This run uses the ASAP7 PDK with modified .lib files. The gates' delay, capacitance and power values were changed, so the results differ from those of the original ASAP7. The other PDK files (.lef, .gds, wire RC) are unchanged.

[src/rtl/bus_share_arbiter.sv]
// Two-requester round-robin arbiter driving a shared 2:1 datapath select
// and a one-entry registered output stage with per-requester counters.
module bus_share_arbiter #(
  parameter int WIDTH = 32,
  parameter int CNT_W = 16
) (
  input  logic             clk,
  input  logic             reset,
  input  logic             a_valid,
  input  logic [WIDTH-1:0] a_data,
  output logic             a_ready,
  input  logic             b_valid,
  input  logic [WIDTH-1:0] b_data,
  output logic             b_ready,
  output logic             sel,
  output logic             out_valid,
  output logic [WIDTH-1:0] out_data,
  output logic             out_src,
  input  logic             out_ready,
  output logic [CNT_W-1:0] cnt_a,
  output logic [CNT_W-1:0] cnt_b
);

  logic             out_valid_q;
  logic [WIDTH-1:0] out_data_q;
  logic             out_src_q;
  logic             last_grant_q;
  logic [CNT_W-1:0] cnt_a_q;
  logic [CNT_W-1:0] cnt_b_q;

  logic             out_valid_d;
  logic [WIDTH-1:0] out_data_d;
  logic             out_src_d;
  logic             last_grant_d;
  logic [CNT_W-1:0] cnt_a_d;
  logic [CNT_W-1:0] cnt_b_d;

  logic             can_load;
  logic             sel_w;
  logic             a_acc;
  logic             b_acc;

  assign can_load = !out_valid_q || out_ready;

  // Ties go to whoever was not granted last; idle holds the last grant.
  always_comb begin
    sel_w = last_grant_q;
    unique case (1'b1)
      (a_valid && !b_valid): sel_w = 1'b1;
      (!a_valid && b_valid): sel_w = 1'b0;
      (a_valid && b_valid):  sel_w = !last_grant_q;
      default:               sel_w = last_grant_q;
    endcase
  end

  assign a_acc = !reset && can_load && a_valid && sel_w;
  assign b_acc = !reset && can_load && b_valid && !sel_w;

  always_comb begin
    out_valid_d  = out_valid_q;
    out_data_d   = out_data_q;
    out_src_d    = out_src_q;
    last_grant_d = last_grant_q;
    cnt_a_d      = cnt_a_q;
    cnt_b_d      = cnt_b_q;
    if (a_acc || b_acc) begin
      out_valid_d  = 1'b1;
      out_data_d   = sel_w ? a_data : b_data;
      out_src_d    = sel_w;
      last_grant_d = sel_w;
      if (a_acc && !(&cnt_a_q)) begin
        cnt_a_d = cnt_a_q + CNT_W'(1);
      end
      if (b_acc && !(&cnt_b_q)) begin
        cnt_b_d = cnt_b_q + CNT_W'(1);
      end
    end else if (out_valid_q && out_ready) begin
      out_valid_d = 1'b0;
    end
  end

  always_ff @(posedge clk) begin
    if (reset) begin
      out_valid_q  <= 1'b0;
      out_data_q   <= '0;
      out_src_q    <= 1'b0;
      last_grant_q <= 1'b0;
      cnt_a_q      <= '0;
      cnt_b_q      <= '0;
    end else begin
      out_valid_q  <= out_valid_d;
      out_data_q   <= out_data_d;
      out_src_q    <= out_src_d;
      last_grant_q <= last_grant_d;
      cnt_a_q      <= cnt_a_d;
      cnt_b_q      <= cnt_b_d;
    end
  end

  assign sel       = sel_w;
  assign a_ready   = a_acc;
  assign b_ready   = b_acc;
  assign out_valid = out_valid_q;
  assign out_data  = out_data_q;
  assign out_src   = out_src_q;
  assign cnt_a     = cnt_a_q;
  assign cnt_b     = cnt_b_q;

endmodule

[config.mk]
export PLATFORM = asap7
export DESIGN_NAME = bus_share_arbiter
export DESIGN_NICKNAME = d
export VERILOG_FILES = /design/src/rtl/bus_share_arbiter.sv
export SDC_FILE = /design/constraint.sdc
export NUM_CORES = 1
export LEC_CHECK = 0
export BUFFER_PORTS_ARGS = -buffer_cell BUFx2_ASAP7_75t_R
export CAP_MARGIN = 20
export CORE_ASPECT_RATIO = 0.6
export CORE_MARGIN = 1
export CORE_UTILIZATION = 24
export CORNER = TC
export DETAILED_ROUTE_END_ITERATION = 10
export PLACE_DENSITY = 0.52
export SLEW_MARGIN = 25
export SYNTH_ARGS = -nofsm -noshare
export SYNTH_HDL_FRONTEND = slang
export SYNTH_SLANG_ARGS = --single-unit
export TC_NLDM_LIB_FILES = /design/modified/asap7sc7p5t_AO_RVT_TT_nldm_211120.lib /design/modified/asap7sc7p5t_INVBUF_RVT_TT_nldm_220122.lib /design/modified/asap7sc7p5t_OA_RVT_TT_nldm_211120.lib /design/modified/asap7sc7p5t_SIMPLE_RVT_TT_nldm_211120.lib /design/modified/asap7sc7p5t_SEQ_RVT_TT_nldm_220123.lib
[constraint.sdc]
# times in ps, capacitances in fF
create_clock -name clk -period 505 [get_ports clk]
set_input_delay 75.75 -clock clk [delete_from_list [all_inputs] [get_ports clk]]
set_output_delay 75.75 -clock clk [all_outputs]
set_load 0.5 [all_outputs]
[asap7_excerpts/config.mk]
# Excerpt of asap7/config.mk
# A value set with ?= is a default, which the design's own settings replace.
export DONT_USE_CELLS          = *x1p*_ASAP7* *xp*_ASAP7*
export DONT_USE_CELLS          += SDF* ICG*
export MIN_ROUTING_LAYER       ?= M2
export MIN_CLK_ROUTING_LAYER   ?= M4
export MAX_ROUTING_LAYER       ?= M7
[asap7_excerpts/tech.lef]
# Excerpt of asap7/lef/asap7_tech_1x_201209.lef
LAYER M2
  TYPE ROUTING ;
  DIRECTION HORIZONTAL ;
  WIDTH 0.018 ;
  PITCH 0.045 0.036 ;
END M2
LAYER M3
  TYPE ROUTING ;
  DIRECTION VERTICAL ;
  PITCH 0.036 ;
  WIDTH 0.018 ;
END M3
LAYER M4
  TYPE ROUTING ;
  DIRECTION HORIZONTAL ;
  PITCH 0.048 ;
  WIDTH 0.024 ;
END M4
LAYER M5
  TYPE ROUTING ;
  DIRECTION VERTICAL ;
  PITCH 0.048 ;
  WIDTH 0.024 ;
END M5
LAYER M6
  TYPE ROUTING ;
  DIRECTION HORIZONTAL ;
  PITCH 0.064 ;
  WIDTH 0.032 ;
END M6
LAYER M7
  TYPE ROUTING ;
  DIRECTION VERTICAL ;
  PITCH 0.064 ;
  WIDTH 0.032 ;
  TYPE ROUTING ;
  DIRECTION VERTICAL ;
END M7
# Excerpt of asap7/lef/asap7sc7p5t_28_R_1x_220121a.lef
SITE asap7sc7p5t
  CLASS CORE ;
  SIZE 0.054 BY 0.270 ;
END asap7sc7p5t
[asap7_excerpts/setRC.tcl]
# Excerpt of asap7/setRC.tcl
# Resistance in kohm and capacitance in fF, per um of wire. Final timing uses extracted values instead.
set_layer_rc -layer M2 -resistance 4.62311E-02 -capacitance 1.84542E-01
set_layer_rc -layer M3 -resistance 3.63251E-02 -capacitance 1.53955E-01
set_layer_rc -layer M4 -resistance 2.03083E-02 -capacitance 1.89434E-01
set_layer_rc -layer M5 -resistance 1.93005E-02 -capacitance 1.71593E-01
set_layer_rc -layer M6 -resistance 1.18619E-02 -capacitance 1.76146E-01
set_layer_rc -layer M7 -resistance 1.25311E-02 -capacitance 1.47030E-01
set_wire_rc -signal -resistance 3.23151E-02 -capacitance 1.73323E-01
set_wire_rc -clock -resistance 5.13971E-02 -capacitance 1.44549E-01
[asap7_excerpts/modified/cells.lib]
/* Modified .lib (not the original ASAP7 values) */
/* An excerpt, not the whole library; the values are the modified ones that the flow read. It holds,
   for a selection of cell families, the type with the most instances after synthesis of the first
   run. Some cells of the worst setup path after layout of the first run are included. Some of that
   path's arcs have their delay table, with only the index points near the path's slews and loads.
   Of an arc's conditions, only those that set its delay on the path are kept. Further tables are
   examples, with their first few index points only. All files have the units and conditions of the
   first. Everything else is left out. */
/* /design/modified/asap7sc7p5t_AO_RVT_TT_nldm_211120.lib (modified) */
library (asap7sc7p5t_AO_RVT_TT_nldm_211120) {
  delay_model : table_lookup;
  capacitive_load_unit (1,ff);
  leakage_power_unit : "1pW";
  time_unit : "1ps";
  voltage_unit : "1V";
  input_threshold_pct_fall : 50;
  input_threshold_pct_rise : 50;
  nom_voltage : 0.7;
  output_threshold_pct_fall : 50;
  output_threshold_pct_rise : 50;
  slew_lower_threshold_pct_fall : 10;
  slew_lower_threshold_pct_rise : 10;
  slew_upper_threshold_pct_fall : 90;
  slew_upper_threshold_pct_rise : 90;
  lu_table_template (delay_template_7x7_x1) {
    variable_1 : input_net_transition;
    variable_2 : total_output_net_capacitance;
  }
  power_lut_template (power_template_7x7_x1) {
    variable_1 : input_transition_time;
    variable_2 : total_output_net_capacitance;
  }
  cell (AO21x1_ASAP7_75t_R) {
    area : 0.08748;
    leakage_power () {
      value : 116.48;
    }
    pin (Y) {
      direction : output;
      function : "(A1 * A2) + (B)";
      timing () {
        related_pin : "A1";
        timing_sense : positive_unate;
        timing_type : combinational;
        cell_rise (delay_template_7x7_x1) {
          index_1 ("5, 10");
          index_2 ("0.72, 1.44");
          values ( \
            "20.3625, 24.3591", \
            "21.7155, 25.7102" \
          );
        }
      }
      internal_power () {
        related_pin : "B";
        when : "(!A1 * !A2)";
        rise_power (power_template_7x7_x1) {
          index_1 ("5, 10");
          index_2 ("0.72, 1.44");
          values ( \
            "0.0818683, 0.0851521", \
            "0.0784987, 0.081597" \
          );
        }
      }
    }
    pin (A1) {
      direction : input;
      capacitance : 0.611627;
    }
    pin (A2) {
      direction : input;
      capacitance : 0.627022;
    }
    pin (B) {
      direction : input;
      capacitance : 0.627811;
    }
  }
}
/* /design/modified/asap7sc7p5t_INVBUF_RVT_TT_nldm_220122.lib (modified) */
library (asap7sc7p5t_INVBUF_RVT_TT_nldm_211120) {
  lu_table_template (delay_template_7x7_x1) {
    variable_1 : input_net_transition;
    variable_2 : total_output_net_capacitance;
  }
  cell (BUFx2_ASAP7_75t_R) {
    area : 0.0729;
    leakage_power () {
      value : 84.5841;
    }
    pin (Y) {
      direction : output;
      function : "A";
      timing () {
        related_pin : "A";
        timing_sense : positive_unate;
        timing_type : combinational;
        cell_fall (delay_template_7x7_x1) {
          index_1 ("40, 80, 160");
          index_2 ("1.44, 2.88, 5.76");
          values ( \
            "39.3527, 43.4481, 50.3174", \
            "50.8958, 55.3081, 62.531", \
            "66.8756, 71.7662, 79.5124" \
          );
        }
      }
    }
    pin (A) {
      direction : input;
      capacitance : 0.45948;
    }
  }
  cell (INVx1_ASAP7_75t_R) {
    area : 0.04374;
    leakage_power () {
      value : 27.6258;
    }
    pin (Y) {
      direction : output;
      function : "!A";
    }
    pin (A) {
      direction : input;
      capacitance : 0.694319;
    }
  }
  cell (INVx2_ASAP7_75t_R) {
    area : 0.05832;
    pin (Y) {
      direction : output;
      function : "!A";
      timing () {
        related_pin : "A";
        timing_sense : negative_unate;
        timing_type : combinational;
        cell_fall (delay_template_7x7_x1) {
          index_1 ("10, 20");
          index_2 ("23.04, 46.08, 92.16");
          values ( \
            "67.1716, 126.302, 244.33", \
            "72.9047, 131.953, 249.836" \
          );
        }
      }
    }
    pin (A) {
      direction : input;
      capacitance : 1.33595;
    }
  }
}
/* /design/modified/asap7sc7p5t_OA_RVT_TT_nldm_211120.lib (modified) */
library (asap7sc7p5t_OA_RVT_TT_nldm_211120) {
  lu_table_template (delay_template_7x7_x1) {
    variable_1 : input_net_transition;
    variable_2 : total_output_net_capacitance;
  }
  power_lut_template (power_template_7x7_x1) {
    variable_1 : input_transition_time;
    variable_2 : total_output_net_capacitance;
  }
  cell (OA211x2_ASAP7_75t_R) {
    area : 0.11664;
    leakage_power () {
      value : 160.03;
    }
    pin (Y) {
      direction : output;
      function : "(A1 * B * C) + (A2 * B * C)";
      internal_power () {
        related_pin : "C";
        when : "(!A1 * A2 * B)";
        rise_power (power_template_7x7_x1) {
          index_1 ("5, 10");
          index_2 ("1.44, 2.88");
          values ( \
            "0.176977, 0.182791", \
            "0.175124, 0.181068" \
          );
        }
      }
    }
    pin (A1) {
      direction : input;
      capacitance : 0.439283;
    }
    pin (A2) {
      direction : input;
      capacitance : 0.465217;
    }
    pin (B) {
      direction : input;
      capacitance : 0.354431;
    }
    pin (C) {
      direction : input;
      capacitance : 0.364009;
    }
  }
  cell (OA21x2_ASAP7_75t_R) {
    area : 0.10206;
    pin (Y) {
      direction : output;
      function : "(A1 * B) + (A2 * B)";
      timing () {
        related_pin : "B";
        timing_sense : positive_unate;
        timing_type : combinational;
        when : "(A1 * !A2)";
        cell_rise (delay_template_7x7_x1) {
          index_1 ("10, 20, 40");
          index_2 ("1.44, 2.88, 5.76");
          values ( \
            "23.173, 26.8858, 33.3427", \
            "25.4847, 29.1915, 35.6367", \
            "29.5882, 33.34, 39.8417" \
          );
        }
      }
    }
    pin (A1) {
      direction : input;
      capacitance : 0.499216;
    }
    pin (A2) {
      direction : input;
      capacitance : 0.526402;
    }
    pin (B) {
      direction : input;
      capacitance : 0.515389;
    }
  }
}
/* /design/modified/asap7sc7p5t_SIMPLE_RVT_TT_nldm_211120.lib (modified) */
library (asap7sc7p5t_SIMPLE_RVT_TT_nldm_211120) {
  lu_table_template (delay_template_7x7_x1) {
    variable_1 : input_net_transition;
    variable_2 : total_output_net_capacitance;
  }
  cell (AND2x2_ASAP7_75t_R) {
    area : 0.08748;
    leakage_power () {
      value : 100.357;
    }
    pin (Y) {
      direction : output;
      function : "(A * B)";
      timing () {
        related_pin : "A";
        timing_sense : positive_unate;
        timing_type : combinational;
        cell_rise (delay_template_7x7_x1) {
          index_1 ("5, 10, 20");
          index_2 ("1.44, 2.88");
          values ( \
            "20.4065, 24.1694", \
            "21.6785, 25.4301", \
            "24.1028, 27.848" \
          );
        }
      }
    }
    pin (A) {
      direction : input;
      capacitance : 0.550992;
    }
    pin (B) {
      direction : input;
      capacitance : 0.600007;
    }
  }
  cell (NAND2x1_ASAP7_75t_R) {
    area : 0.08748;
    leakage_power () {
      value : 59.3031;
    }
    pin (Y) {
      direction : output;
      function : "(!A) + (!B)";
      timing () {
        related_pin : "A";
        timing_sense : negative_unate;
        timing_type : combinational;
        cell_rise (delay_template_7x7_x1) {
          index_1 ("20, 40, 80");
          index_2 ("0.72, 1.44");
          values ( \
            "25.3586, 30.1947", \
            "34.3437, 40.7657", \
            "46.9978, 56.1045" \
          );
        }
      }
    }
    pin (A) {
      direction : input;
      capacitance : 0.881263;
    }
    pin (B) {
      direction : input;
      capacitance : 0.881395;
    }
  }
  cell (NOR2x1_ASAP7_75t_R) {
    area : 0.08748;
    leakage_power () {
      value : 64.8296;
    }
    pin (Y) {
      direction : output;
      function : "(!A * !B)";
      timing () {
        related_pin : "A";
        timing_sense : negative_unate;
        timing_type : combinational;
        cell_rise (delay_template_7x7_x1) {
          index_1 ("5, 10");
          index_2 ("0.72, 1.44");
          values ( \
            "10.4457, 13.6034", \
            "12.138, 15.3206" \
          );
        }
      }
    }
    pin (A) {
      direction : input;
      capacitance : 0.831129;
    }
    pin (B) {
      direction : input;
      capacitance : 0.844259;
    }
  }
  cell (OR3x1_ASAP7_75t_R) {
    area : 0.08748;
    leakage_power () {
      value : 82.9807;
    }
    pin (Y) {
      direction : output;
      function : "(A) + (B) + (C)";
      timing () {
        related_pin : "A";
        timing_sense : positive_unate;
        timing_type : combinational;
        cell_rise (delay_template_7x7_x1) {
          index_1 ("5, 10");
          index_2 ("0.72, 1.44");
          values ( \
            "14.3691, 17.6742", \
            "16.1788, 19.4777" \
          );
        }
      }
    }
    pin (A) {
      direction : input;
      capacitance : 0.561934;
    }
    pin (B) {
      direction : input;
      capacitance : 0.525409;
    }
    pin (C) {
      direction : input;
      capacitance : 0.525681;
    }
  }
  cell (XNOR2x2_ASAP7_75t_R) {
    area : 0.16038;
    leakage_power () {
      value : 201.056;
    }
    pin (Y) {
      direction : output;
      function : "(A * B) + (!A * !B)";
      timing () {
        related_pin : "A";
        timing_sense : positive_unate;
        timing_type : combinational;
        when : "B";
        cell_rise (delay_template_7x7_x1) {
          index_1 ("5, 10");
          index_2 ("1.44, 2.88");
          values ( \
            "25.2488, 29.5099", \
            "26.5801, 30.8406" \
          );
        }
      }
    }
    pin (A) {
      direction : input;
      capacitance : 1.10883;
    }
    pin (B) {
      direction : input;
      capacitance : 1.072;
    }
  }
}
/* /design/modified/asap7sc7p5t_SEQ_RVT_TT_nldm_220123.lib (modified) */
library (asap7sc7p5t_SEQ_RVT_TT_nldm_220123) {
  lu_table_template (delay_template_7x7) {
    variable_1 : input_net_transition;
    variable_2 : total_output_net_capacitance;
  }
  power_lut_template (passive_power_template_7x1) {
    variable_1 : input_transition_time;
  }
  cell (DFFHQNx1_ASAP7_75t_R) {
    area : 0.2916;
    leakage_power () {
      value : 110.274;
    }
    pin (QN) {
      direction : output;
      function : "IQN";
      timing () {
        related_pin : "CLK";
        timing_sense : non_unate;
        timing_type : rising_edge;
        cell_fall (delay_template_7x7) {
          index_1 ("10, 20, 40, 80");
          index_2 ("5.76, 11.52");
          values ( \
            "75.3031, 96.5484", \
            "78.6756, 99.9283", \
            "84.4744, 105.743", \
            "92.4556, 113.715" \
          );
        }
      }
    }
    pin (CLK) {
      direction : input;
      capacitance : 0.398778;
      internal_power () {
        when : "(!D * !QN)";
        fall_power (passive_power_template_7x1) {
          index_1 ("5, 10");
          values ( \
            "0.378732, 0.376467" \
          );
        }
      }
    }
    pin (D) {
      direction : input;
      capacitance : 0.46941;
    }
    ff (IQN,IQNN) {
      clocked_on : "CLK";
      next_state : "!D";
    }
  }
}
The following results are with the modified .lib, not the original.
---- Word-level counts from Yosys, hierarchy flattened ----
Index checks and enable logic that the tools add are counted.
word-level totals
  register bits ........................... 66
  input bits .............................. 69
  word-level logic and storage cells ...... 37
operators by class
  add/subtract/negate cells ............... 2
  multiplexer cells ....................... 4
  reduce and logical (&&, ||, !) cells .... 26
operator list
  operator               number
  $add 16x1->16 const B  2
  $mux 32                1
  $reduce_and 16->1      2
  $logic_and 1x1->1      11
  $logic_not 1->1        8
  $reduce_and 2->1       2
  $pmux 1 s3             1
  $logic_or 1x1->1       2
  $mux 1                 2
  $reduce_bool 2->1      1

---- Depth between registers and ports, before layout ----
Gate-level depths: netlist of the first run.
  word-level depth ........................ 7
  gate-level depth with buffers ........... 8

---- Worst setup path before layout of the first run ----
OpenSTA, ideal clock, no wires.
  path type ............................... register -> register
  start ................................... reg cnt_a_q[0], in the netlist cnt_a[0]
  end ..................................... reg cnt_a_q[5], in the netlist cnt_a[5]
  setup time .............................. 5.4 ps
  data arrival time ....................... 321.8 ps
  data required time ...................... 499.6 ps
  path slack .............................. 177.8 ps
  stages on the path, launching flop included .. 9
  path through ............................ DFFHQNx1 -> OR4x1 -> BUFx6f -> OR3x1 -> OA211x2 -> BUFx6f -> AO21x1 -> OA211x2 -> BUFx6f
on the way
  cells in the longest elaborated chain, start to end .. 4
ends and longest elaborated chain
  item                                                                   RTL line  RTL
  start, declared                                                        28        logic [CNT_W-1:0] cnt_a_q;
  start signal, assigned                                                 95        cnt_a_q <= cnt_a_d;
  parallel branches: the longest is 4 deep, another holds $add 16x1->16  n/a
Parallel ways; which one is timed is not known.
A chain may end at the register's enable or synchronous reset.

---- Worst setup path after layout of the first run ----
  start ................................... reg last_grant_q
  end ..................................... out sel
on the way
  cells in the longest elaborated chain, start to end .. 2
ends and longest elaborated chain
  item                    RTL line  RTL
  start, declared         27        logic last_grant_q;
  start signal, assigned  94        last_grant_q <= last_grant_d;
  $logic_not 1->1         51        (a_valid && b_valid): sel_w = !last_grant_q;
  $pmux 1 s3 *            48        unique case (1'b1)
  end, declared           15        output logic sel,
Every way passes the cells marked *; elsewhere a longest branch is shown, timed or not.

---- Cells and area after synthesis of the first run, for the excerpt's cell types ----
instances and area
  cell type                      number  area of all instances (µm²)
  AO21x1                         74      6.474
  INVx1                          72      3.149
  DFFHQNx1                       66      19.246
  BUFx2                          57      4.155
  AND2x2                         41      3.587
  OA211x2                        38      4.432
  OR3x1                          17      1.487
  NOR2x1                         13      1.137
  XNOR2x2                        7       1.123
  NAND2x1                        7       0.612
  OA21x2                         5       0.510
  INVx2                          1       0.058
  types not in the excerpt (17)  64      7.494
  all cells                      462     53.465

---- Slew, load and delay along the final worst setup path of the first run ----
With extracted wires. A load is pins plus wire; the timer also models wire resistance, so a delay can differ from the table's value at that load.
start of the path
  path type ............................... register -> output
  launch clock arrival .................... 82.1 ps
arc by arc
  cell type  timing arc  transitions  wire delay to the input (ps)  input transition (ps)  fanout  output load (fF)  arc delay (ps)  output arrival (ps)
  DFFHQNx1   CLK->QN     rise->fall   0.0                           27.8                   7       5.85              80.9            163.0
  NAND2x1    A->Y        fall->rise   0.7                           57.1                   1       0.57              38.2            202.0
  OA21x2     B->Y        rise->rise   0.0                           37.0                   2       2.15              30.7            232.7
  INVx2      A->Y        rise->fall   0.2                           16.7                   33      26.62             75.9            308.9
  BUFx2      A->Y        fall->fall   4.5                           159.3                  1       0.79              64.5            378.0
at the end point
  data arrival time ....................... 378.0 ps
  data required time ...................... 429.2 ps
  path slack .............................. 51.2 ps

The following results are with the modified .lib, not the original.
==> summary.md, run 1 <==
| Metric | Value |
|---|---|
| # hold bufs at CTS | 0 |
| DRT Pass-1 Iters | 3 |
| Gpl congestion | 0.527 |
| CP arrival | 378 ps |
| HP Class | in2reg |
| Post-route DRC | 0 |
| Critical path startpoint category | register |
| Wire per inst | 2.13 um |
| Io pins | 138 |
| Core Util, Final | 0.288 |
| Initial DRC Count | 76 |
| First-pass GRT wire length | 2120 um |
| Largest cells by area after synthesis | DFFHQNx1 (36%), AO21x1 (12%), OA211x2 (8.3%) |
| Post-CTS setup repair buffer count | 0 |
| CP Capture Type | output pin |
| Relative slew slack | 0.369 |
| Critical path fanouts, max | 33 |
| Fin crit period | 454 ps |
| Placement Setup Slack | 114 ps |
| Fmax achieved | 2200 MHz |
| Critical path buffers and inverters | 2 |
| Pleak | 38.3 nW |
| Final hold vios | 0 |
| Register bit total from synthesis | 66 |
| Reg2reg setup slack | 152 ps |
| CP Cell Sequence | NAND2x1 > OA21x2 > INVx2 > BUFx2 |
| Peak VDD IR | 0.000932 V |
| Starting Density | 0.245 |
| Largest net degree at the start of global routing | 36 |
| Cell Area, Synth | 53.5 um^2 |
| Post-DP HPWL | 1040 um |
| Die Width | 21.3 um |
| Power Dens Cells | 4270 mW/mm^2 |
| IO Port Bufs | 137 |
| RSZ-0062 raised after global routing | false |
| Worst Setup Slack, final | 51.2 ps |
| CTS tree | done |
| Share of the synthesized area in the top cell type | 0.360 |
| Final #Nets | 620 |
| ANT nets after route | 0 |
| Vias post-DR | 4,272 |
| Vias in the first global route | 4,210 |
| Kind of cell adding the most delay to the critical path | buffers and inverters |
| Syn Inst Count | 462 |
| Die area | 288 um^2 |
| Setup violators final | 0 |
| Longest Clk Path Bufs | 2 |
| CP peak stage delay | 81 ps |
| Crit path kind | reg2out |
| Sum Neg Setup Slack | 0 ps |
| Req. time, crit path | 429 ps |
| Slew Viols, Final | 0 |
| Avg Cell Area, Syn | 0.116 um^2 |
| M2 wire length | 618 um |
| Drt total wl | 1360 um |
| Async set or reset register ratio after synthesis | 0 |
| Post-synthesis sequential area ratio | 0.360 |
| Share of layout cells above drive strength 1 | 0.462 |
| Post_cts resized | 0 |
| Most used DFF post-synth | DFFHQNx1 |
| Slew @ Worst Pin | 202 ps |
| Largest area contributor in the netlist | DFFHQNx1 |
| Rows | 42 |
| CTS Buf Count | 9 |
| Core ar. | 218 um^2 |
| GRT Overall Usage | 0.0581 |
| Maxcap violations | 0 |
| CTS clk-pin slew, worst paths | 28 ps |
| ANT cells | 0 |
| Syn-to-layout area delta | 17.5% |
| Status | finished clean |
| Clock sink total | 66 |
| Root buf cell | BUFx4 |
| Final period utilization | 0.899 |
| Net Count, Synth | 531 |
| M3 wire length | 531 um |
| Grt ovf | 0 |
| H-Tree Depth | 3 |
| Crit-path slowest cell | DFFHQNx1 |
| Commonest cells in the synthesized netlist | AO21x1 (74), INVx1 (72), DFFHQNx1 (66) |
| Synth warn | 1 |
| Count leader, synth | AO21x1 |
| Routed vias/inst | 6.68 |
| Worst-Skew Late Latency | 82 ps |
| M4 routed WL | 126 um |
| Die Ht | 13.6 um |
| Layout Skew | 4.93 ps |
| Synth unique cells | 29 |
==> power by group <==
part | switching (mW) | internal [mW] | total (mW)
combinational | 0.0316 | 0.0347 | 0.0663
sequential | 0.00311 | 0.108 | 0.111
clock | 0.0542 | 0.0367 | 0.0908
total | 0.0889 | 0.179 | 0.268
==> stage by stage <==
stage	cell area, um^2	std cells	hold slack, ps	power [mW]
after CTS	62.8	640	33.5	0.272
after global routing	62.8	640	30.8	0.281
after floorplan	53.5	462	54.2	0.167
final	62.8	640	36.7	0.268
after detailed placement	61.3	624	62.0	0.182
after global placement	61.3	624	62.3	0.181
==> worst reg2reg max path: stages (launching register included) <==
cell and delay [ps]:
DFFHQNx1 74, OR4x1 55, OR5x1 86, OR4x1 68
XNOR2x2 39, AND2x2 20
==> registers in the layout, summed over array words and instances (netlist names) <==
register,flops
cnt_b,16
out_data,32
cnt_a,16
last_grant_q,1
out_valid,1
==> layout by cell type, fill, tap and decap left out, drive strengths merged <==
cell and n:
AO211 2, OA211 38, OR4 14, NOR3 2, AO221 1, AO21 74
AND3 14, INV 79, AND2 41, AND4 1, AOI21 2, NAND3 1
DFFHQN 66, OAI22 1, AOI211 3, OA21 5, OAI21 7, NAND2 7
NOR2 13, OR3 17, OR2 4, AND5 2, XNOR2 7, OR5 2
AOI221 1, BUF 152
==> cells by family (layout without fill, tap and decap cells) <==
logic type	Yosys count	in the layout	synth area share
and+or+nand+nor	118	118	0.203
DFF	66	66	0.360
AOI/OAI and AO/OA	134	134	0.261
xor gates and xnor gates	7	7	0.0210
buffers and inverters	137	231	0.155
==> path summary, 6_finish.rpt <==
| path | depth (start not counted) | startpoint | endpoint |
|---|---|---|---|
| min | 2 | reset | cnt_b[15] |
| min reg2reg | 1 | cnt_a[2] | cnt_a[2] |
| max reg2reg | 5 | cnt_b[2] | cnt_b[9] |
| max | 4 | last_grant_q | sel |
==> metal layers <==
layer / GRT usage / part of all wire
M2: 0.136 / 0.45
M3: 0.0982 / 0.39
M4: 0.0283 / 0.093
M5: 0.0239 / 0.062
M6: 0 / 0
M7: 0 / 0
==> area by class of cell <==
class                           instances  area [um^2]
Tap cell                               84         2.45
Sequential cell                        66         19.2
Clock buffer                           10         1.09
Timing Repair Buffer                  142         10.4
Fill cell                            1048          155
Clock inverter                          6        0.408
Inverter                               73         3.22
Multi-Input combinational cell        259         26.0
No activity file was read; power rests on OpenSTA's default activity.
==> run 2, diff against run 1 <==
Settings changed: PLACE_DENSITY 0.52 to unset.
The following results are with the modified .lib, not the original.
==> run 2 against run 1 <==
Worst setup slack improved by 1.8 ps; utilization hardly changed; die area stayed put; critical path depth unchanged; clock skew decreased by 0.30 ps; power fell by 2.5%; critical path type unchanged.
==> summary.md, run 2 (same netlist as run 1, synthesis figures left out) <==
| Metric | Value |
|---|---|
| Root buf cell | BUFx4 |
| Clock sink total | 66 |
| Share of layout cells above drive strength 1 | 0.462 |
| Gpl congestion | 0.529 |
| Die Ht | 13.6 um |
| Wire per inst | 2.02 um |
| Fmax achieved | 2210 MHz |
| Critical path startpoint category | register |
| Most used routing layer | M2 |
| Sum Neg Setup Slack | 0 ps |
| Starting Density | 0.245 |
| Setup violators final | 0 |
| CTS Buf Count | 9 |
| Core ar. | 218 um^2 |
| Grt ovf | 0 |
| HP Class | in2reg |
| Initial DRC Count | 79 |
| GR Util M2 | 0.127 |
| Die area | 288 um^2 |
| Final #Nets | 620 |
| Routing usage on M4 | 0.0347 |
| Relative slew slack | 0.375 |
| Critical path fanouts, max | 33 |
| Fill cells | 1,054 |
| HP Start | reset |
| Status | finished clean |
| Commonest cells after routing, fill and taps aside | BUFx2 (139), AO21x1 (74), INVx1 (71) |
| CTS tree | done |
| First-pass GRT wire length | 2020 um |
| IO Port Bufs | 137 |
| Pleak | 38.3 nW |
| Multi-input logic area | 26.0 um^2 |
| CP arrival | 376 ps |
| Largest net degree at the start of global routing | 35 |
| Post_cts resized | 0 |
| Syn-to-layout area delta | 17.3% |
| Routed vias/inst | 6.46 |
| Worst-Skew Late Latency | 81 ps |
| Fin crit period | 452 ps |
| Peak VDD IR | 0.00121 V |
| Req. time, crit path | 429 ps |
| Largest register FFs | 32 |
| Crit path kind | reg2out |
| Slew Viols, Final | 0 |
| Power Dens Cells | 4160 mW/mm^2 |
| Vias post-DR | 4,135 |
| Seq. cell area | 19.2 um^2 |
| Design area | 62.7 um^2 |
| Drt total wl | 1300 um |
| Die Width | 21.3 um |
| Placed Area | 61.4 um^2 |
| CTS clk-pin slew, worst paths | 27 ps |
| Rows | 42 |
| Maxcap violations | 0 |
| M3 usage | 0.0949 |
| Critical path origin | last_grant_q |
| ANT nets after route | 0 |
| Io pins | 138 |
| Slew @ Worst Pin | 200 ps |
| Post-CTS setup repair buffer count | 0 |
| Post-route DRC | 0 |
| Post-DP HPWL | 989 um |
| Vias in the first global route | 4,027 |
| Final period utilization | 0.895 |
| H-Tree Depth | 3 |
| Final hold vios | 0 |
| Longest Clk Path Bufs | 2 |
| Layout Skew | 4.63 ps |
| GRT Overall Usage | 0.0558 |
| ANT cells | 0 |
| RR Startpoint | cnt_b[2] |
| RSZ-0062 raised after global routing | false |
| Commonest non-fill, non-tap cell in the layout | BUFx2 |
| # hold bufs at CTS | 0 |
| CP Capture Type | output pin |
| DRT Pass-1 Iters | 3 |
[run 2: routing by layer]
layer	vias to the layer above	share of wire	wire length [um]
M4	94	0.11	145
M1	1688	-	-
M6	0	0	0
M2	2104	0.43	557
M3	249	0.40	523
M7	-	0	0
M5	0	0.053	68
[run 2: worst max-delay path, stage by stage, from the launching register on]
cell and delay, ps:
DFFHQNx1 79, NAND2x1 37, OA21x2 30, INVx2 72, BUFx2 65
[run 2: final timing paths]
| path | cells after the start | end | slack (ps) |
|---|---|---|---|
| max reg2reg | 5 | cnt_b[9] | 159 |
| max | 4 | sel | 53 |
| min | 2 | cnt_b[15] | 37 |
| min reg2reg | 1 | cnt_b[15] | 60 |
[run 2: area by class of cell]
cell class	instances	share of cell area
Clock inverter	5	0.00511
Sequential cell	66	0.307
Tap cell	84	0.0390
Timing Repair Buffer	142	0.167
Clock buffer	11	0.0170
Multi-Input combinational cell	259	0.414
Inverter	73	0.0514
[run 2: report_power, final]
group          internal [mW]  total (mW)  switching, mW  leakage [nW]
clock network         0.0333      0.0847         0.0514         0.916
logic                 0.0348      0.0658         0.0310          30.3
registers              0.108       0.111        0.00300          7.05
[run 2: stage by stage]
step / total power, mW / setup slack, ps / hold slack, ps / instances / utilization
global route: 0.275 / 25.7 / 32.4 / 640 / 0.288
global placement: 0.182 / 123 / 58.6 / 624 / 0.281
finish: 0.261 / 53.1 / 36.6 / 640 / 0.288
CTS: 0.266 / 47.4 / 34.8 / 640 / 0.288
floorplan: 0.167 / 178 / 54.2 / 462 / -
detailed placement: 0.182 / 124 / 58.2 / 624 / 0.281
==> run 3, diff against run 2 <==
Settings changed: PLACE_DENSITY set to 0.54.
The following results are with the modified .lib, not the original.
==> run 3 against run 2 <==
Register-to-register slack lost 2 ps; power grew 0.86%; non-clock buffer count rose by 1; maximum frequency grew 9.6%; combinational power rose by 0.9%.
==> summary.md, run 3 (same netlist as run 1, synthesis figures left out) <==
| Metric | Value |
|---|---|
| Status | finished clean |
| Core ar. | 218 um^2 |
| Vias post-DR | 4,225 |
| Layout Skew | 5.58 ps |
| Worst R2R Path Depth | 5 |
| Req. time, crit path | 429 ps |
| P_sw | 0.0872 mW |
| Setup violators final | 0 |
| CTS Buf Count | 9 |
| Post-DP HPWL | 1070 um |
| DRT Pass-1 Iters | 3 |
| First-pass GRT wire length | 2110 um |
| Drt total wl | 1360 um |
| CTS clk-pin slew, worst paths | 29 ps |
| Wire per inst | 2.13 um |
| Share of layout cells above drive strength 1 | 0.463 |
| Syn-to-layout area delta | 17.4% |
| Reg2reg setup slack | 157 ps |
| H-Tree Depth | 3 |
| Post-CTS setup repair buffer count | 0 |
| Routed vias/inst | 6.59 |
| Post_cts resized | 0 |
| CP Cell Sequence | NAND2x1 > OA21x2 > INVx2 > BUFx2 |
| Maxcap violations | 0 |
| Critical path fanouts, max | 18 |
| Die Ht | 13.6 um |
| Relative slew slack | 0.526 |
| ANT nets after route | 0 |
| Final period utilization | 0.816 |
| Final hold vios | 0 |
| Largest net degree at the start of global routing | 35 |
| Fin crit period | 412 ps |
| Comb pwr share | 0.252 |
| Vias in the first global route | 4,102 |
| Internal power | 0.176 mW |
| Final #Nets | 621 |
| Die Width | 21.3 um |
| Placement Setup Slack | 119 ps |
| Commonest non-fill, non-tap cell in the layout | BUFx2 |
| Power Dens Cells | 4190 mW/mm^2 |
| RR Startpoint | cnt_b[0] |
| Placed Area | 61.4 um^2 |
| Gpl congestion | 0.526 |
| Post-route DRC | 0 |
| Largest register FFs | 32 |
| Critical path startpoint category | register |
| HP Class | in2reg |
| GRT Overall Usage | 0.0583 |
| Sum Neg Setup Slack | 0 ps |
| Grt ovf | 0 |
| Peak VDD IR | 0.00101 V |
| Worst Setup Slack, final | 92.7 ps |
| Core Util, Final | 0.288 |
| Initial DRC Count | 89 |
| RSZ-0062 raised after global routing | false |
| Slew Viols, Final | 0 |
| CP arrival | 337 ps |
| Die area | 288 um^2 |
| HP Start | reset |
| Slew @ Worst Pin | 152 ps |
| Worst-Skew Late Latency | 82 ps |
| Design area | 62.8 um^2 |
| Fmax achieved | 2430 MHz |
| IO Port Bufs | 137 |
| Longest Clk Path Bufs | 2 |
| ANT cells | 0 |
| Commonest cells after routing, fill and taps aside | BUFx2 (139), AO21x1 (74), INVx1 (71) |
| Reg power frac | 0.421 |
| Crit path kind | reg2out |
| Io pins | 138 |
| Hold endpoint | cnt_b[15] |
| Reg2reg end | cnt_b[9] |
| Pleak | 38.3 nW |
| Starting Density | 0.245 |
| CP peak stage delay | 82 ps |
| Root buf cell | BUFx4 |
| CP Capture Type | output pin |
| CTS tree | done |
| Clock sink total | 66 |
| Clock share of power | 0.327 |
| # hold bufs at CTS | 0 |
| Hold path depth | 2 |
| Rows | 42 |
| Crit-path slowest cell | DFFHQNx1 |
| Sw Share | 0.331 |
-- run 3: changes by cell type in the layout (fill, tap and decap cells not counted) --
cell	before	now
BUFx3	4	6
BUFx6f	1	0
INVx2	6	5
INVx3	0	1
-- run 3: worst max-delay path by stage --
stage / startpoint / endpoint / slack (ps) / cells after the start
2_1_floorplan: cnt_a[0] / cnt_a[5] / 178 / 8
3_3_place_gp: a_valid / out_data[28] / 121 / 5
3_5_place_dp: a_valid / out_data[2] / 119 / 5
4_1_cts: last_grant_q / b_ready / 84 / 4
5_1_grt: last_grant_q / sel / 73 / 4
6_report: last_grant_q / sel / 93 / 4
-- run 3: power groups by stage --
stage	combinational (mW)	sequential, mW	clock [mW]
2_1_floorplan	0.0523	0.114	0
4_1_cts	0.0673	0.111	0.0889
5_1_grt	0.0709	0.111	0.0936
3_5_place_dp	0.0670	0.115	0
6_report	0.0664	0.111	0.0862
3_3_place_gp	0.0664	0.115	0
-- run 3: cell type report --
cell class                 count  area [um^2]
sequential                    66         19.2
tap                           84         2.45
inverter                      73         3.22
fill                        1027          155
clock buffer                  11         1.06
clock inverter                 5        0.335
multi-input combinational    259         26.0
timing repair buffer         143         10.5
-- run 3: routing by layer --
layer	track usage	share of wire	wire, um
M6	0	0	0
M5	0.0215	0.051	70
M7	0	0	0
M3	0.102	0.41	564
M2	0.134	0.44	596
M4	0.0302	0.098	133
-- run 3: metrics by stage --
| step | hold WS (ps) | total power, mW | std cells |
|---|---|---|---|
| 6_report | 35.4 | 0.263 | 641 |
| 5_1_grt | 30.9 | 0.276 | 641 |
| 4_1_cts | 32.7 | 0.267 | 641 |
| 3_5_place_dp | 62.3 | 0.182 | 625 |
| 3_3_place_gp | 62.0 | 0.182 | 625 |
| 2_1_floorplan | 54.2 | 0.167 | 462 |
-- run 3: worst max-delay path: cells and delay by family (launching register included) --
| kind | cells | cell delay (ps) |
|---|---|---|
| buffers and inverters | 2 | 95 |
| AOI/OAI and AO/OA | 1 | 32 |
| and+or+nand+nor | 1 | 39 |
| DFF | 1 | 82 |
